### src/rtl/fft_bitrev_reorder_pkg.sv
// fft_pkg: shared sizes, sample type, FSM states and bit-reversal helper for the FFT reorder unit
package fft_pkg;
  localparam int N = 3;
  localparam int W = 16;
  localparam int FRAME = 1 << N;
  typedef struct packed {
    logic signed [W-1:0] re;
    logic signed [W-1:0] im;
  } cpx_t;
  typedef enum logic {W_IDLE, W_FILL} w_state_t;
  typedef enum logic {R_IDLE, R_DRAIN} r_state_t;
  function automatic logic [N-1:0] bitrev(input logic [N-1:0] value, input int n);
    logic [N-1:0] r;
    r = '0;
    for (int i = 0; i < n; i++) r[i] = value[n-1-i];
    return r;
  endfunction
endpackage

### src/rtl/fft_bitrev_reorder_if.sv
// fft_bitrev_reorder_if: bit-reversed input stream and natural-order output stream of the reorder unit
interface fft_bitrev_reorder_if;
  import fft_pkg::*;
  logic                start_ip;
  logic signed [W-1:0] ip_re;
  logic signed [W-1:0] ip_im;
  logic                start_op;
  logic                op_valid;
  logic signed [W-1:0] op_re;
  logic signed [W-1:0] op_im;
  modport master(output start_ip, ip_re, ip_im, input start_op, op_valid, op_re, op_im);
  modport slave(input start_ip, ip_re, ip_im, output start_op, op_valid, op_re, op_im);
endinterface

### src/rtl/fft_bitrev_reorder_pp_ram.sv
// fft_pp_ram: two-bank ping-pong sample store addressed as {bank, addr}; read data is registered by the caller
module fft_pp_ram
  import fft_pkg::*;
(
  input  logic       clk,
  input  logic       we,
  input  logic [N:0] waddr,
  input  cpx_t       wdata,
  input  logic [N:0] raddr,
  output cpx_t       rdata
);
  cpx_t mem [2*FRAME];
  // Plain write port, no reset so it maps onto RAM
  always_ff @(posedge clk)
    if (we) mem[waddr] <= wdata;
  assign rdata = mem[raddr];
endmodule

### src/rtl/fft_bitrev_reorder.sv
// fft_bitrev_reorder: reorders bit-reversed FFT frames into natural bin order using ping-pong banks
module fft_bitrev_reorder
  import fft_pkg::*;
(
  input logic                 clk,
  input logic                 rst_n,
  fft_bitrev_reorder_if.slave bus
);
  w_state_t     w_state, w_next;
  r_state_t     r_state, r_next;
  logic [N-1:0] wr_pos, wr_pos_n, rd_idx, rd_idx_n;
  logic         wr_bank, wr_bank_n, rd_bank, rd_bank_n;
  logic         we, handoff, drain;
  logic [N:0]   waddr, raddr;
  cpx_t         wdata, rdata;
  assign wdata = '{re: bus.ip_re, im: bus.ip_im};
  fft_pp_ram u_ram (
    .clk  (clk),
    .we   (we),
    .waddr(waddr),
    .wdata(wdata),
    .raddr(raddr),
    .rdata(rdata)
  );
  // Next-state logic: a start always reopens position 0 of the current bank; the last fill position hands the bank to the reader, which restarts at bin 0 even when finishing the previous drain
  always_comb begin
    handoff   = w_state == W_FILL && !bus.start_ip && wr_pos == '1;
    we        = bus.start_ip || w_state == W_FILL;
    w_next    = bus.start_ip ? W_FILL : handoff ? W_IDLE : w_state;
    wr_pos_n  = bus.start_ip ? N'(1) : wr_pos + 1'b1;
    wr_bank_n = handoff ? ~wr_bank : wr_bank;
    waddr     = {wr_bank, bus.start_ip ? {N{1'b0}} : bitrev(wr_pos, N)};
    drain     = r_state == R_DRAIN;
    r_next    = handoff ? R_DRAIN : (drain && rd_idx == '1) ? R_IDLE : r_state;
    rd_idx_n  = handoff ? '0 : rd_idx + 1'b1;
    rd_bank_n = handoff ? wr_bank : rd_bank;
    raddr     = {rd_bank, rd_idx};
  end
  // State, counter and bank-select registers
  always_ff @(posedge clk or negedge rst_n)
    if (!rst_n) begin
      w_state <= W_IDLE;
      r_state <= R_IDLE;
      wr_pos  <= '0;
      rd_idx  <= '0;
      wr_bank <= 1'b0;
      rd_bank <= 1'b0;
    end else begin
      w_state <= w_next;
      r_state <= r_next;
      wr_pos  <= wr_pos_n;
      rd_idx  <= rd_idx_n;
      wr_bank <= wr_bank_n;
      rd_bank <= rd_bank_n;
    end
  // Output registers double as the RAM read register; data holds while not draining
  always_ff @(posedge clk or negedge rst_n)
    if (!rst_n) begin
      bus.start_op <= 1'b0;
      bus.op_valid <= 1'b0;
      bus.op_re    <= '0;
      bus.op_im    <= '0;
    end else begin
      bus.start_op <= drain && rd_idx == '0;
      bus.op_valid <= drain;
      if (drain) begin
        bus.op_re <= rdata.re;
        bus.op_im <= rdata.im;
      end
    end
endmodule
### src/flat_wrapper.sv
// flat-port wrapper written by rule: the top's interface ports become plain ports
module fft_bitrev_reorder_flat import fft_pkg::*;
  (clk, rst_n, bus_start_ip, bus_ip_re, bus_ip_im, bus_start_op, bus_op_valid, bus_op_re, bus_op_im);
  fft_bitrev_reorder_if bus_i ();
  input logic clk;
  input logic rst_n;
  input wire logic [$bits(bus_i.start_ip)-1:0] bus_start_ip;
  input wire logic [$bits(bus_i.ip_re)-1:0] bus_ip_re;
  input wire logic [$bits(bus_i.ip_im)-1:0] bus_ip_im;
  output wire logic [$bits(bus_i.start_op)-1:0] bus_start_op;
  output wire logic [$bits(bus_i.op_valid)-1:0] bus_op_valid;
  output wire logic [$bits(bus_i.op_re)-1:0] bus_op_re;
  output wire logic [$bits(bus_i.op_im)-1:0] bus_op_im;
  assign bus_i.start_ip = bus_start_ip;
  assign bus_i.ip_re = bus_ip_re;
  assign bus_i.ip_im = bus_ip_im;
  assign bus_start_op = bus_i.start_op;
  assign bus_op_valid = bus_i.op_valid;
  assign bus_op_re = bus_i.op_re;
  assign bus_op_im = bus_i.op_im;
  fft_bitrev_reorder u_core (.clk(clk), .rst_n(rst_n), .bus(bus_i));
endmodule
### config.mk
export PLATFORM = asap7
export DESIGN_NAME = fft_bitrev_reorder_flat
export DESIGN_NICKNAME = d
export VERILOG_FILES = /design/src/rtl/fft_bitrev_reorder_pkg.sv /design/src/rtl/fft_bitrev_reorder_if.sv /design/src/rtl/fft_bitrev_reorder_pp_ram.sv /design/src/rtl/fft_bitrev_reorder.sv /design/src/flat_wrapper.sv
export SDC_FILE = /design/constraint.sdc
export NUM_CORES = 1
export LEC_CHECK = 0
export BUFFER_PORTS_ARGS = -buffer_cell BUFx2_ASAP7_75t_R
export CAP_MARGIN = 10
export CORE_UTILIZATION = 45
export CORNER = WC
export CTS_BUF_LIST = BUFx16f_ASAP7_75t_R
export DETAILED_ROUTE_END_ITERATION = 10
export PLACE_DENSITY = 0.72
export REMOVE_ABC_BUFFERS = 1
export SLEW_MARGIN = 25
export SYNTH_ARGS = -nofsm -noshare
export SYNTH_HDL_FRONTEND = slang
export SYNTH_HIERARCHICAL = 1
export SYNTH_MINIMUM_KEEP_SIZE = 0
export SYNTH_SLANG_ARGS = --single-unit
### constraint.sdc
# times in ps, capacitances in fF
create_clock -name clk -period 480 [get_ports clk]
set_input_delay 48 -clock clk [delete_from_list [all_inputs] [get_ports clk]]
set_output_delay 48 -clock clk [all_outputs]
set_load 10 [all_outputs]
=== Word level (Yosys, flattened, before mapping) ===
Memories as Yosys holds them, arrays and structs flattened. A register that Yosys moved wholly into a read port is not among the register bits.
Index checks and enable logic that the tools add are counted.

* Muxes and demuxes: 9
* Bitwise logic cells: 1
* Reductions and logical operators: 10
* $add $sub $neg: 2
* Equality and inequality tests: 2

{| class="wikitable"
|+ Operators with widths
! kind !! number
|-
| $mux 3 || 3
|-
| $add 3x1->3 const B || 2
|-
| $eq 3x3->1 const B || 2
|-
| $mux 1 || 6
|-
| $logic_and 1x1->1 || 4
|-
| $reduce_bool 2->1 || 2
|-
| $logic_not 3->1 || 1
|-
| $logic_not 1->1 || 2
|-
| $logic_or 1x1->1 || 1
|-
| $not 1->1 || 1
|}

* Output and inout port bits: 34
* Bits in writable memories: 512
* Memories: 1
* Flip-flop bits (word level): 12

{| class="wikitable"
|+ Memories
! memory !! depth !! bits a word !! read ports !! clocked after Yosys merged registers in !! wr ports !! line !! text
|-
| u_core.u_ram.mem || 16 || 32 || 1 || 1 || 1 || fft_bitrev_reorder_pp_ram.sv:12 || <nowiki>cpx_t mem [2*FRAME];</nowiki>
|}

=== Depth between registers and ports, before layout ===
Gate-level depths: netlist of the first run.

* Depth after elaboration: 5
* Gate-level depth with buffers: 10

=== Modules after synthesis ===
The synthesis of the first run kept the hierarchy.

{| class="wikitable"
|+ By module, submodules not included
! module !! times used !! area each (µm²) !! cells an instance
|-
| fft_pp_ram || 1 || 343.796 || 2673
|-
| fft_bitrev_reorder || 1 || 27.265 || 183
|}

=== Least setup slack after synthesis of the first run ===
OpenSTA, ideal clock, no wires.

* Kind: reg2reg
* Start: register u_core.wr_pos[0]
* End: memory u_core/u_ram/mem[13][10] (netlist bit)
* Path buffers: 4
* Slack: 2.9 ps
* Required time: 451.7 ps
* Cell stages (with the launch flop): 11
* Period minus slack after synthesis: 477.1 ps
* Arrival time: 448.7 ps
* Cells stage by stage: DFFASRHQNx1 > OR2x2 > BUFx2 > INVx1 > BUFx3 > INVx2 > OR4x1 > BUFx4f > BUFx3 > NAND2x1 > OA21x2

* Word-level cells in the longest chain between the ends: 1

{| class="wikitable"
|+ RTL lines
! item !! line !! text
|-
| from (decl) || fft_bitrev_reorder.sv:11 || <nowiki>logic [N-1:0] wr_pos, wr_pos_n, rd_idx, rd_idx_n;</nowiki>
|-
| from (signal assigned) || fft_bitrev_reorder.sv:51 || <nowiki>wr_pos <= wr_pos_n;</nowiki>
|-
| $mux 3 || fft_bitrev_reorder.sv:32 || <nowiki>waddr = {wr_bank, bus.start_ip ? {N{1'b0}} : bitrev(wr_pos, N)};</nowiki>
|-
| net u_core.waddr[2] || fft_bitrev_reorder.sv:14 || <nowiki>logic [N:0] waddr, raddr;</nowiki>
|-
| to (decl) || fft_bitrev_reorder_pp_ram.sv:12 ||
|}

The timed path passes the listed nets, and every way through them passes these cells.

=== Final worst setup path of the first run ===
* Start: register u_core.wr_pos[2]
* End: memory u_core/u_ram/mem[7][5] (netlist bit)

The elaborated chain is that of the path after synthesis.

==> impl_metrics.yaml, run 1 <==
clocking:
  htree_levels: 1
  cts-root-to-sink-buffers: 3
  numCtsBuffers: 30
  clkLatencyLatePin_ps: 113
  cts.root.buffer_cell: "BUFx16f"
  post-cts-setup-buffers: 0
  tritoncts_clock_tree: "done"
  clkTransAtPathRegs_ps: 23
  cts.sink_count: 556
synth:
  synthMostInstantiatedCell: "DFFHQNx1"
  synth.yosys.warnings: 34
  dominant_combinational_cell_family_by_area_after_synthesis: "compound AO/OA/AOI/OAI gates"
  postSynthRegisterBits: 556
  synth.lib_cells_used.distinct: 30
  postSynth.topFlopCell: "DFFHQNx1"
  synth_xor_area_share_pct: 0.134
  synth-compound-area-share_pct: 23.8
  yosysTopAreaCellShare_pct: 40.2
  synthesis.instances: 2856
  synthAdderAreaFrac_pct: 0
  post_synth_main_area_contributors: "DFFHQNx1, AO21x1, NOR2x1"
  synth-async-reset-ratio_pct: 7.91
  synth_simple_gate_area_share_pct: 21.1
  synth.cells.most_frequent: "DFFHQNx1, AO21x1, NOR2x1, NAND2x1, INVx1"
  syn_area_per_cell_sq_um: 0.130
  yosysSeqAreaShare_pct: 44.7
  post_synthesis_cell_area_sq_um: 371
  synth_largest_area_cell: "DFFHQNx1"
drt:
  routed-wl-m3_um: 3530
  detail_route.first_pass.iterations: 4
  wl_um: 7480
  viasPerCell: 7.54
  wire_length_the_detailed_router_placed_on_m2_um: 3040
  route.detailed.wl_per_inst_um: 2.36
  dr_total_vias: 23900
  drc_errors: 0
  wl_m4_um: 749
  drt_antenna_net_count: 0
  iteration_0_drc_count_of_the_detailed_router: 721
layout:
  seqCellArea_sq_um: 166
  final_core_utilization_pct: 47.3
  multi_input_area_sq_um: 167
  layout.nets: 2916
  area_growth_pct: 4.62
  final.fill_count: 3953
  antennaDiodeCount: 0
  stdcell_count: 3171
  drive_above_1_share_pct: 24.9
power:
  cellPowerDensity_nw_per_um2: 13900
  total_power_mw: 5.38
  total_leakage_power_nw: 4270
  power.ir.vdd_worst_uv: 5260
job:
  max_cap_viol_count: 0
grt:
  first_global_vias: 21600
  grt_start_max_net_pins: 46
  global_route.usage.total_pct: 9.33
  grt_pass1_wl_um: 11400
  gr-total-overflow: 0
sta:
  max_clock_freq_mhz: 2160
  postLayoutSetupSlackWorst_ps: 16.6
  post_route_clock_period_utilization_pct: 96.5
  worst_pin_slew_ps: 181
  finalSetupTns_ps: 0
  rsz_0062_raised_after_global_routing: "false"
  hold_viol_final: 0
  fin_worst_skew_ps: 12.5
  slew_headroom_pct: 43.3
  slew_viol_final: 0
  post-route-min-period_ps: 463
  setup-violations-final: 0
place:
  place.port_buffers: 68
  gpl.final_weighted_congestion: 0.571
  placed_cells: 3080
  dp_hpwl_um: 4450
  placement_setup_slack_ps: 26.0
critical_path:
  worstPathMaxFanout: 12
  cp_data_arrival_time_ps: 567
  cp.required_ps: 584
  critical_path.endpoint_type: "flip-flop"
  setup.worst_path.start_class: "flip-flop"
  worst-setup-path-type: "flip-flop to flip-flop"
hold_path:
  holdCritPathClass: "input pin to flip-flop"
floorplan:
  die_w_um: 30.7
  die_y_um: 30.7
  design.core.area_sq_um: 821
  die_area_sq_um: 943
  num_io_pins: 69
  placementRows: 106
  initial_core_util_pct: 45.2
outcome:
  outcome: "finished, final reports clean"
-- final timing paths --
path,start,endpoint,slack [ps],cells past startpoint
max,u_core/wr_pos[2]$_DFF_PN0_,u_core/u_ram/mem[7][5]$_DFFE_PP_,17,6
min,bus_ip_re[11],u_core/u_ram/mem[3][27]$_DFFE_PP_,7,2
max reg2reg,u_core/wr_pos[2]$_DFF_PN0_,u_core/u_ram/mem[7][5]$_DFFE_PP_,17,6
min reg2reg,u_core/u_ram/mem[1][23]$_DFFE_PP_,u_core/u_ram/mem[1][23]$_DFFE_PP_,98,2
max in group asynchronous,rst_n,u_core/bus.op_re[15]$_DFFE_PN0P_,415,4
min in group asynchronous,rst_n,u_core/bus.op_im[11]$_DFFE_PN0P_,13,4
-- report_power, final --
part	internal, mW	switching [mW]
Sequential	1.95	0.339
Combinational	1.24	1.07
Clock	0.403	0.376
Total	3.59	1.78
-- state kept, by name, indices dropped and copies added, names as in the netlist --
register	count
u_core/wr_bank	1
u_core/drain	1
u_core/w_state	1
u_core/rd_bank	1
u_core/bus.op_valid	1
u_core/bus.op_im	16
u_core/rd_idx	3
u_core/u_ram/mem	512
u_core/wr_pos	3
u_core/bus.start_op	1
u_core/bus.op_re	16
-- repair_timing --
action                                 4_1_cts  5_1_grt
endpoints found under the hold margin      451        0
hold buffers                                35        0
setup endpoints to repair                    0        2
-- layout make-up --
cell class | count | area share (%)
Multi-Input combinational cell | 1742 | 43.0
Sequential cell | 556 | 42.8
Timing Repair Buffer | 202 | 4.91
Inverter | 305 | 3.49
Clock buffer | 35 | 2.89
Tap cell | 266 | 2.00
Tie cell | 44 | 0.496
Clock inverter | 21 | 0.428
-- worst max-delay path, cell delays in order (launching register included) --
cell	delay (ps)
DFFASRHQNx1	102
NOR2x1	47
AND3x1	63
AND3x1	98
BUFx5	82
NOR2x1	22
AO21x1	36
-- cells in the final DEF, fill, tap and decap left out --
master	count
INVx4	3
XOR2x2	2
BUFx2	117
BUFx3	24
AND2x2	37
OR4x1	2
OR2x2	3
OA33x2	64
OR3x1	2
XNOR2x1	1
TIEHIx1	44
DFFASRHQNx1	44
OR5x1	1
BUFx6f	45
NAND2x1	325
AND2x4	32
DFFHQNx1	512
INVx3	10
INVx5	1
AND3x1	6
AO21x1	481
OA211x2	256
BUFx5	16
AND4x1	3
OAI21x1	2
OA21x2	65
BUFx16f	35
INVx1	301
NOR2x1	451
OR4x2	1
AND5x1	8
INVx2	10
CKINVDCx6p67	1
-- metrics by stage --
step           hold slack (ps)  area (sq um)
6_report                  6.90           388
5_1_grt                   4.13           388
4_1_cts                  0.892           388
3_5_place_dp              86.9           373
3_3_place_gp              86.8           373
2_1_floorplan             19.8           348
-- cell families (layout without fill, tap and decap cells) --
group                     count (synthesis)  after routing
AOI/OAI and AO/OA                       868            868
xor gates and xnor gates                  3              3
buffers and inverters                   557            563
DFF                                     556            556
other                                     1             44
and+or+nand+nor                         871            871
-- metal layers --
| layer | GRT usage (%) | vias to the layer above | share of wire [%] |
|---|---|---|---|
| M1 | - | 9400 | - |
| M2 | 23.3 | 13000 | 41 |
| M3 | 19.0 | 1334 | 47 |
| M4 | 1.55 | 130 | 10 |
| M5 | 1.39 | 0 | 2.1 |
| M6 | 0 | 0 | 0 |
| M7 | 0 | - | 0 |
No activity file was read; power rests on OpenSTA's default activity.
==> run 2, diff against run 1 <==
--- a/config.mk
+++ b/config.mk
@@ -9,13 +9,11 @@
 export CAP_MARGIN = 10
 export CORE_UTILIZATION = 45
 export CORNER = WC
-export CTS_BUF_LIST = BUFx16f_ASAP7_75t_R
+export CTS_BUF_LIST = BUFx4_ASAP7_75t_R
 export DETAILED_ROUTE_END_ITERATION = 10
 export PLACE_DENSITY = 0.72
 export REMOVE_ABC_BUFFERS = 1
 export SLEW_MARGIN = 25
 export SYNTH_ARGS = -nofsm -noshare
 export SYNTH_HDL_FRONTEND = slang
-export SYNTH_HIERARCHICAL = 1
-export SYNTH_MINIMUM_KEEP_SIZE = 0
 export SYNTH_SLANG_ARGS = --single-unit
==> impl_metrics.yaml, run 2 <==
critical_path:
  setup.worst_path.start_class: "flip-flop"
  ff2ff_setup_slack_ps: -3
  cp.required_ps: 629
  regToRegStartpoint: "u_core.rd_idx[1]$_DFF_PN0_"
  critical_path.endpoint_type: "flip-flop"
  cp_data_arrival_time_ps: 633
  regToRegEndpoint: "u_core.bus.op_re[10]$_DFFE_PN0P_"
  worstPathMaxFanout: 37
  r2r.worst_path.cells: 7
  worst-setup-path-type: "flip-flop to flip-flop"
synth:
  post_synthesis_cell_area_sq_um: 358
  post_synth_main_area_contributors: "DFFHQNx1, AO21x1, NOR2x1"
  yosysSeqAreaShare_pct: 46.4
  yosysTopAreaCellShare_pct: 41.7
  postSynthRegisterBits: 556
  synth-async-reset-ratio_pct: 7.91
  synth.lib_cells_used.distinct: 38
  synthesis.instances: 2636
  postSynth.topFlopCell: "DFFHQNx1"
  syn_area_per_cell_sq_um: 0.136
  synth.yosys.warnings: 1
  synthMostInstantiatedCell: "DFFHQNx1"
  synth_largest_area_cell: "DFFHQNx1"
  synth.cells.most_frequent: "DFFHQNx1, AO21x1, NOR2x1, NAND2x1, BUFx2"
drt:
  wl_um: 7860
  route.detailed.wl_per_inst_um: 2.50
  detail_route.first_pass.iterations: 4
  drc_errors: 0
  viasPerCell: 7.79
  iteration_0_drc_count_of_the_detailed_router: 566
  dr_total_vias: 24500
  drt_antenna_net_count: 0
sta:
  post_route_clock_period_utilization_pct: 101
  postLayoutSetupSlackWorst_ps: -3.20
  setup-violations-final: 3
  fin_worst_skew_ps: 17.5
  max_clock_freq_mhz: 2070
  post-route-min-period_ps: 483
  slew_viol_final: 0
  slew_headroom_pct: 37.2
  hold_viol_final: 0
  worst_pin_slew_ps: 201
floorplan:
  initial_core_util_pct: 45.3
  die_area_sq_um: 912
  placementRows: 104
  die_w_um: 30.2
  num_io_pins: 69
  die_y_um: 30.2
  design.core.area_sq_um: 790
power:
  power.ir.vdd_worst_uv: 6420
  cellPowerDensity_nw_per_um2: 13700
  psw_mw: 1.77
  total_power_mw: 5.30
  seq_power_share_pct: 44.2
  total_leakage_power_nw: 4210
  swShare_pct: 33.4
  intPower_mw: 3.53
  clkPwrFrac_pct: 16.1
  comb_power_share_pct: 39.7
place:
  gpl.final_weighted_congestion: 0.566
  place.port_buffers: 68
  dp_hpwl_um: 4740
  placed_area_sq_um: 359
layout:
  layout.cells.most_common: "DFFHQNx1"
  top_regs: "u_core.u_ram.mem: 512 flops, u_core.bus.op_im: 16 flops, u_core.bus.op_re: 16 flops"
  area_growth_pct: 8.04
  max_flop_register: "u_core.u_ram.mem"
  design_area_sq_um: 387
  largest_register_ffs: 512
  drive_above_1_share_pct: 26.9
  final.fill_count: 3785
  most-common-layout-cells: "DFFHQNx1, AO21x1, NOR2x1"
  layout.nets: 2838
  antennaDiodeCount: 0
job:
  max_cap_viol_count: 0
clocking:
  cts.root.buffer_cell: "BUFx4"
  cts.sink_count: 556
  numCtsBuffers: 97
  htree_levels: 3
  clkLatencyLatePin_ps: 167
  clkTransAtPathRegs_ps: 27
  tritoncts_clock_tree: "done"
  cts-root-to-sink-buffers: 3
hold_path:
  hold_path.startpoint: "bus_start_ip"
  holdCritPathClass: "input pin to flip-flop"
  hold_path_end: "u_core.wr_pos[2]$_DFF_PN0_"
  worst_hold_path.num_cells: 6
grt:
  grt_start_max_net_pins: 50
  first_global_vias: 22000
  grt_pass1_wl_um: 11900
  global_route.usage.total_pct: 10.3
  gr-total-overflow: 0
outcome:
  failing_checks: "negative setup slack"
  outcome: "complete, but fails checks"
## run 2: cell families after synthesis
kind of cell,share of synthesized area (%)
AOI/OAI and AO/OA,24.6
xor gates and xnor gates,0.0896
buffers and inverters,8.21
DFF,46.4
other,0.0122
and+or+nand+nor,20.7
## run 2: metal layers
metal / GRT usage (%) / up-vias / routed length (um)
M6: 0 / 0 / 0
M2: 24.9 / 13400 / 2990
M4: 2.00 / 216 / 832
M5: 2.05 / 0 / 201
M3: 21.2 / 1563 / 3840
M7: 0 / - / 0
M1: - / 9237 / -
## run 2: worst max-delay path by stage
stage	cells after the start	from	endpoint	slack [ps]
finish	7	u_core.rd_idx[1]$_DFF_PN0_	u_core.bus.op_re[10]$_DFFE_PN0P_	-3
global route	7	u_core.rd_idx[1]$_DFF_PN0_	u_core.bus.op_re[10]$_DFFE_PN0P_	-13
CTS	7	u_core.rd_idx[1]$_DFF_PN0_	u_core.bus.op_im[14]$_DFFE_PN0P_	7
detailed placement	7	u_core.rd_idx[1]$_DFF_PN0_	u_core.bus.op_im[14]$_DFFE_PN0P_	18
global placement	7	u_core.rd_idx[1]$_DFF_PN0_	u_core.bus.op_im[14]$_DFFE_PN0P_	25
floorplan	5	u_core.rd_idx[1]$_DFF_PN0_	u_core.bus.op_im[10]$_DFFE_PN0P_	-1472
## run 2: power groups by stage
stage	logic [mW]	clock network, mW	registers (mW)
after CTS	2.09	0.858	2.34
after floorplan	1.60	0	2.40
after global routing	2.20	0.901	2.37
final	2.10	0.855	2.34
after detailed placement	2.05	0	2.38
after global placement	2.03	0	2.37
## run 2: metrics by stage
| stage | worst slack, ps | hold slack (ps) | TNS (ps) | instances | utilization [%] |
|---|---|---|---|---|---|
| after CTS | 7.26 | 0.0543 | 0 | 3130 | 48.8 |
| after global placement | 25.1 | 95.0 | 0 | 2827 | 45.4 |
| after floorplan | -1472 | 19.8 | -136149 | 2407 | - |
| after global routing | -12.5 | 13.1 | -37.8 | 3141 | 49.0 |
| after detailed placement | 17.8 | 96.6 | 0 | 2829 | 45.5 |
| final | -3.20 | 24.7 | -6.98 | 3141 | 49.0 |
## run 2: area by class of cell
type                            count  area (sq um)  share of cell area (%)
Inverter                          130          5.83                    1.51
Clock inverter                     19          1.21                   0.313
Multi-Input combinational cell   1677           163                    42.1
Clock buffer                      157          16.0                    4.14
Tap cell                          261          7.61                    1.97
Timing Repair Buffer              297          25.4                    6.58
Tie cell                           44          1.92                   0.498
Sequential cell                   556           166                    42.9
## run 2: what timing repair did
item,4_1_cts,5_1_grt
endpoints found under the hold margin,538,47
resized for setup,0,8
setup buffers,0,5
hold buffers,125,6
endpoints found under the setup margin,0,15
## run 2: critical path, cell delays in order (launching register included)
cell	delay, ps
DFFASRHQNx1	96
BUFx6f	50
INVx5	36
BUFx10	50
AO21x1	49
AOI211x1	25
OR4x1	66
OA211x2	56
==> run 3, diff against run 2 <==
--- a/config.mk
+++ b/config.mk
@@ -12,7 +12,6 @@
 export CTS_BUF_LIST = BUFx4_ASAP7_75t_R
 export DETAILED_ROUTE_END_ITERATION = 10
 export PLACE_DENSITY = 0.72
-export REMOVE_ABC_BUFFERS = 1
 export SLEW_MARGIN = 25
 export SYNTH_ARGS = -nofsm -noshare
 export SYNTH_HDL_FRONTEND = slang
==> impl_metrics.yaml, run 3 (synthesized netlist as in run 2, its figures left out) <==
critical_path:
  critical_path.endpoint_type: "flip-flop"
  worstPathMaxFanout: 15
  cp_data_arrival_time_ps: 626
  regToRegStartpoint: "u_core.rd_idx[1]$_DFF_PN0_"
  r2r.worst_path.cells: 7
  setup.worst_path.start_class: "flip-flop"
  ff2ff_setup_slack_ps: 1
  cp.required_ps: 627
  worst-setup-path-type: "flip-flop to flip-flop"
  regToRegEndpoint: "u_core.bus.op_im[5]$_DFFE_PN0P_"
floorplan:
  num_io_pins: 69
  die_area_sq_um: 912
  die_y_um: 30.2
  design.core.area_sq_um: 790
  initial_core_util_pct: 45.3
  placementRows: 104
  die_w_um: 30.2
layout:
  design_area_sq_um: 386
  drive_above_1_share_pct: 26.6
  most-common-layout-cells: "DFFHQNx1, AO21x1, NOR2x1"
  max_flop_register: "u_core.u_ram.mem"
  final_core_utilization_pct: 48.8
  layout.cells.most_common: "DFFHQNx1"
  layout.nets: 2831
  largest_register_ffs: 512
  top_regs: "u_core.u_ram.mem: 512 flops, u_core.bus.op_im: 16 flops, u_core.bus.op_re: 16 flops"
  area_growth_pct: 7.75
  antennaDiodeCount: 0
power:
  total_leakage_power_nw: 4180
  intPower_mw: 3.50
  clkPwrFrac_pct: 15.6
  psw_mw: 1.79
  cellPowerDensity_nw_per_um2: 13700
  power.ir.vdd_worst_uv: 5610
  swShare_pct: 33.9
  comb_power_share_pct: 40.2
  seq_power_share_pct: 44.2
hold_path:
  hold_path_end: "u_core.u_ram.mem[0][14]$_DFFE_PP_"
  worst_hold_path.num_cells: 4
  hold_path.startpoint: "bus_ip_im[14]"
  holdCritPathClass: "input pin to flip-flop"
place:
  gpl.final_weighted_congestion: 0.570
  place.port_buffers: 68
  placed_area_sq_um: 359
  dp_hpwl_um: 5040
drt:
  iteration_0_drc_count_of_the_detailed_router: 629
  drt_antenna_net_count: 0
  drc_errors: 0
  dr_total_vias: 24600
  detail_route.first_pass.iterations: 5
  wl_um: 8370
  viasPerCell: 7.84
  route.detailed.wl_per_inst_um: 2.67
clocking:
  cts.root.buffer_cell: "BUFx4"
  numCtsBuffers: 95
  clkLatencyLatePin_ps: 164
  clkTransAtPathRegs_ps: 30
  tritoncts_clock_tree: "done"
  htree_levels: 3
  cts-root-to-sink-buffers: 3
  cts.sink_count: 556
grt:
  first_global_vias: 22500
  gr-total-overflow: 0
  grt_pass1_wl_um: 12500
  grt_start_max_net_pins: 57
  global_route.usage.total_pct: 11.0
sta:
  max_clock_freq_mhz: 2090
  slew_headroom_pct: 37.7
  worst_pin_slew_ps: 199
  post_route_clock_period_utilization_pct: 99.7
  rsz_0062_raised_after_global_routing: "true"
  setup-violations-final: 0
  hold_viol_final: 0
  fin_worst_skew_ps: 18.3
  post-route-min-period_ps: 479
  slew_viol_final: 0
outcome:
  outcome: "finished, final reports clean"
job:
  max_cap_viol_count: 0
## run 3: changes by cell type in the layout (fill, tap and decap cells not counted), moves of 3 or more
| cell | previous run | this run |
|---|---|---|
| INVx2 | 18 | 26 |
| BUFx3 | 18 | 24 |
| BUFx2 | 226 | 217 |
| BUFx5 | 15 | 12 |
| BUFx4 | 158 | 145 |
## run 3: routing by layer
layer / up-vias / routed length [um] / GRT usage, %
M1: 9222 / - / -
M2: 13500 / 3010 / 25.2
M3: 1613 / 4190 / 23.3
M4: 191 / 961 / 2.69
M5: 0 / 214 / 2.18
M6: 0 / 0 / 0
M7: - / 0 / 0
## run 3: worst max path at each step
stage | end | depth (start not counted) | from | slack [ps]
2_1_floorplan | u_core.bus.op_re[10]$_DFFE_PN0P_ | 8 | u_core.rd_idx[0]$_DFF_PN0_ | 41
3_3_place_gp | u_core.bus.op_im[11]$_DFFE_PN0P_ | 7 | u_core.rd_idx[1]$_DFF_PN0_ | 10
3_5_place_dp | u_core.bus.op_im[1]$_DFFE_PN0P_ | 7 | u_core.rd_idx[1]$_DFF_PN0_ | 13
4_1_cts | u_core.bus.op_im[1]$_DFFE_PN0P_ | 7 | u_core.rd_idx[1]$_DFF_PN0_ | 3
5_1_grt | u_core.bus.op_im[4]$_DFFE_PN0P_ | 7 | u_core.rd_idx[1]$_DFF_PN0_ | -8
6_report | u_core.bus.op_im[5]$_DFFE_PN0P_ | 7 | u_core.rd_idx[1]$_DFF_PN0_ | 1
## run 3: layout make-up
type / count / area [sq um]
Clock buffer: 145 / 14.8
Multi-Input combinational cell: 1677 / 163
Inverter: 130 / 5.80
Clock inverter: 28 / 1.72
Tie cell: 44 / 1.92
Timing Repair Buffer: 292 / 25.3
Sequential cell: 556 / 166
Fill cell: 3734 / 404
Tap cell: 261 / 7.61
## run 3: through the flow
step,total power [mW],setup TNS [ps],std cells,hold slack (ps),setup WS [ps]
after CTS,5.28,0,3115,1.14,2.91
after global routing,5.47,-38.4,3133,0.708,-8.47
after global placement,4.42,0,2831,95.4,10.1
final,5.30,0,3133,12.6,1.23
after detailed placement,4.45,0,2831,95.6,12.6
after floorplan,4.24,0,2679,19.8,40.6
## run 3: what timing repair did
action | CTS | global route
endpoints found under the setup margin | 0 | 28
endpoints found under the hold margin | 539 | 63
gates resized for setup | 0 | 14
hold buffers | 111 | 11
setup buffers | 0 | 5
## run 3: power by group through the flow
stage / clock [mW] / combinational [mW] / sequential [mW]
final: 0.827 / 2.13 / 2.35
after global routing: 0.870 / 2.23 / 2.37
after CTS: 0.828 / 2.11 / 2.35
after detailed placement: 0 / 2.07 / 2.38
after global placement: 0 / 2.05 / 2.38
after floorplan: 0 / 1.90 / 2.34
## run 3: critical path, stage by stage, from the launching register on
cell	delay (ps)
DFFASRHQNx1	102
BUFx5	62
NOR2x2	51
BUFx6f	53
AO221x1	48
AOI221x1	22
OR4x1	62
OA211x2	56
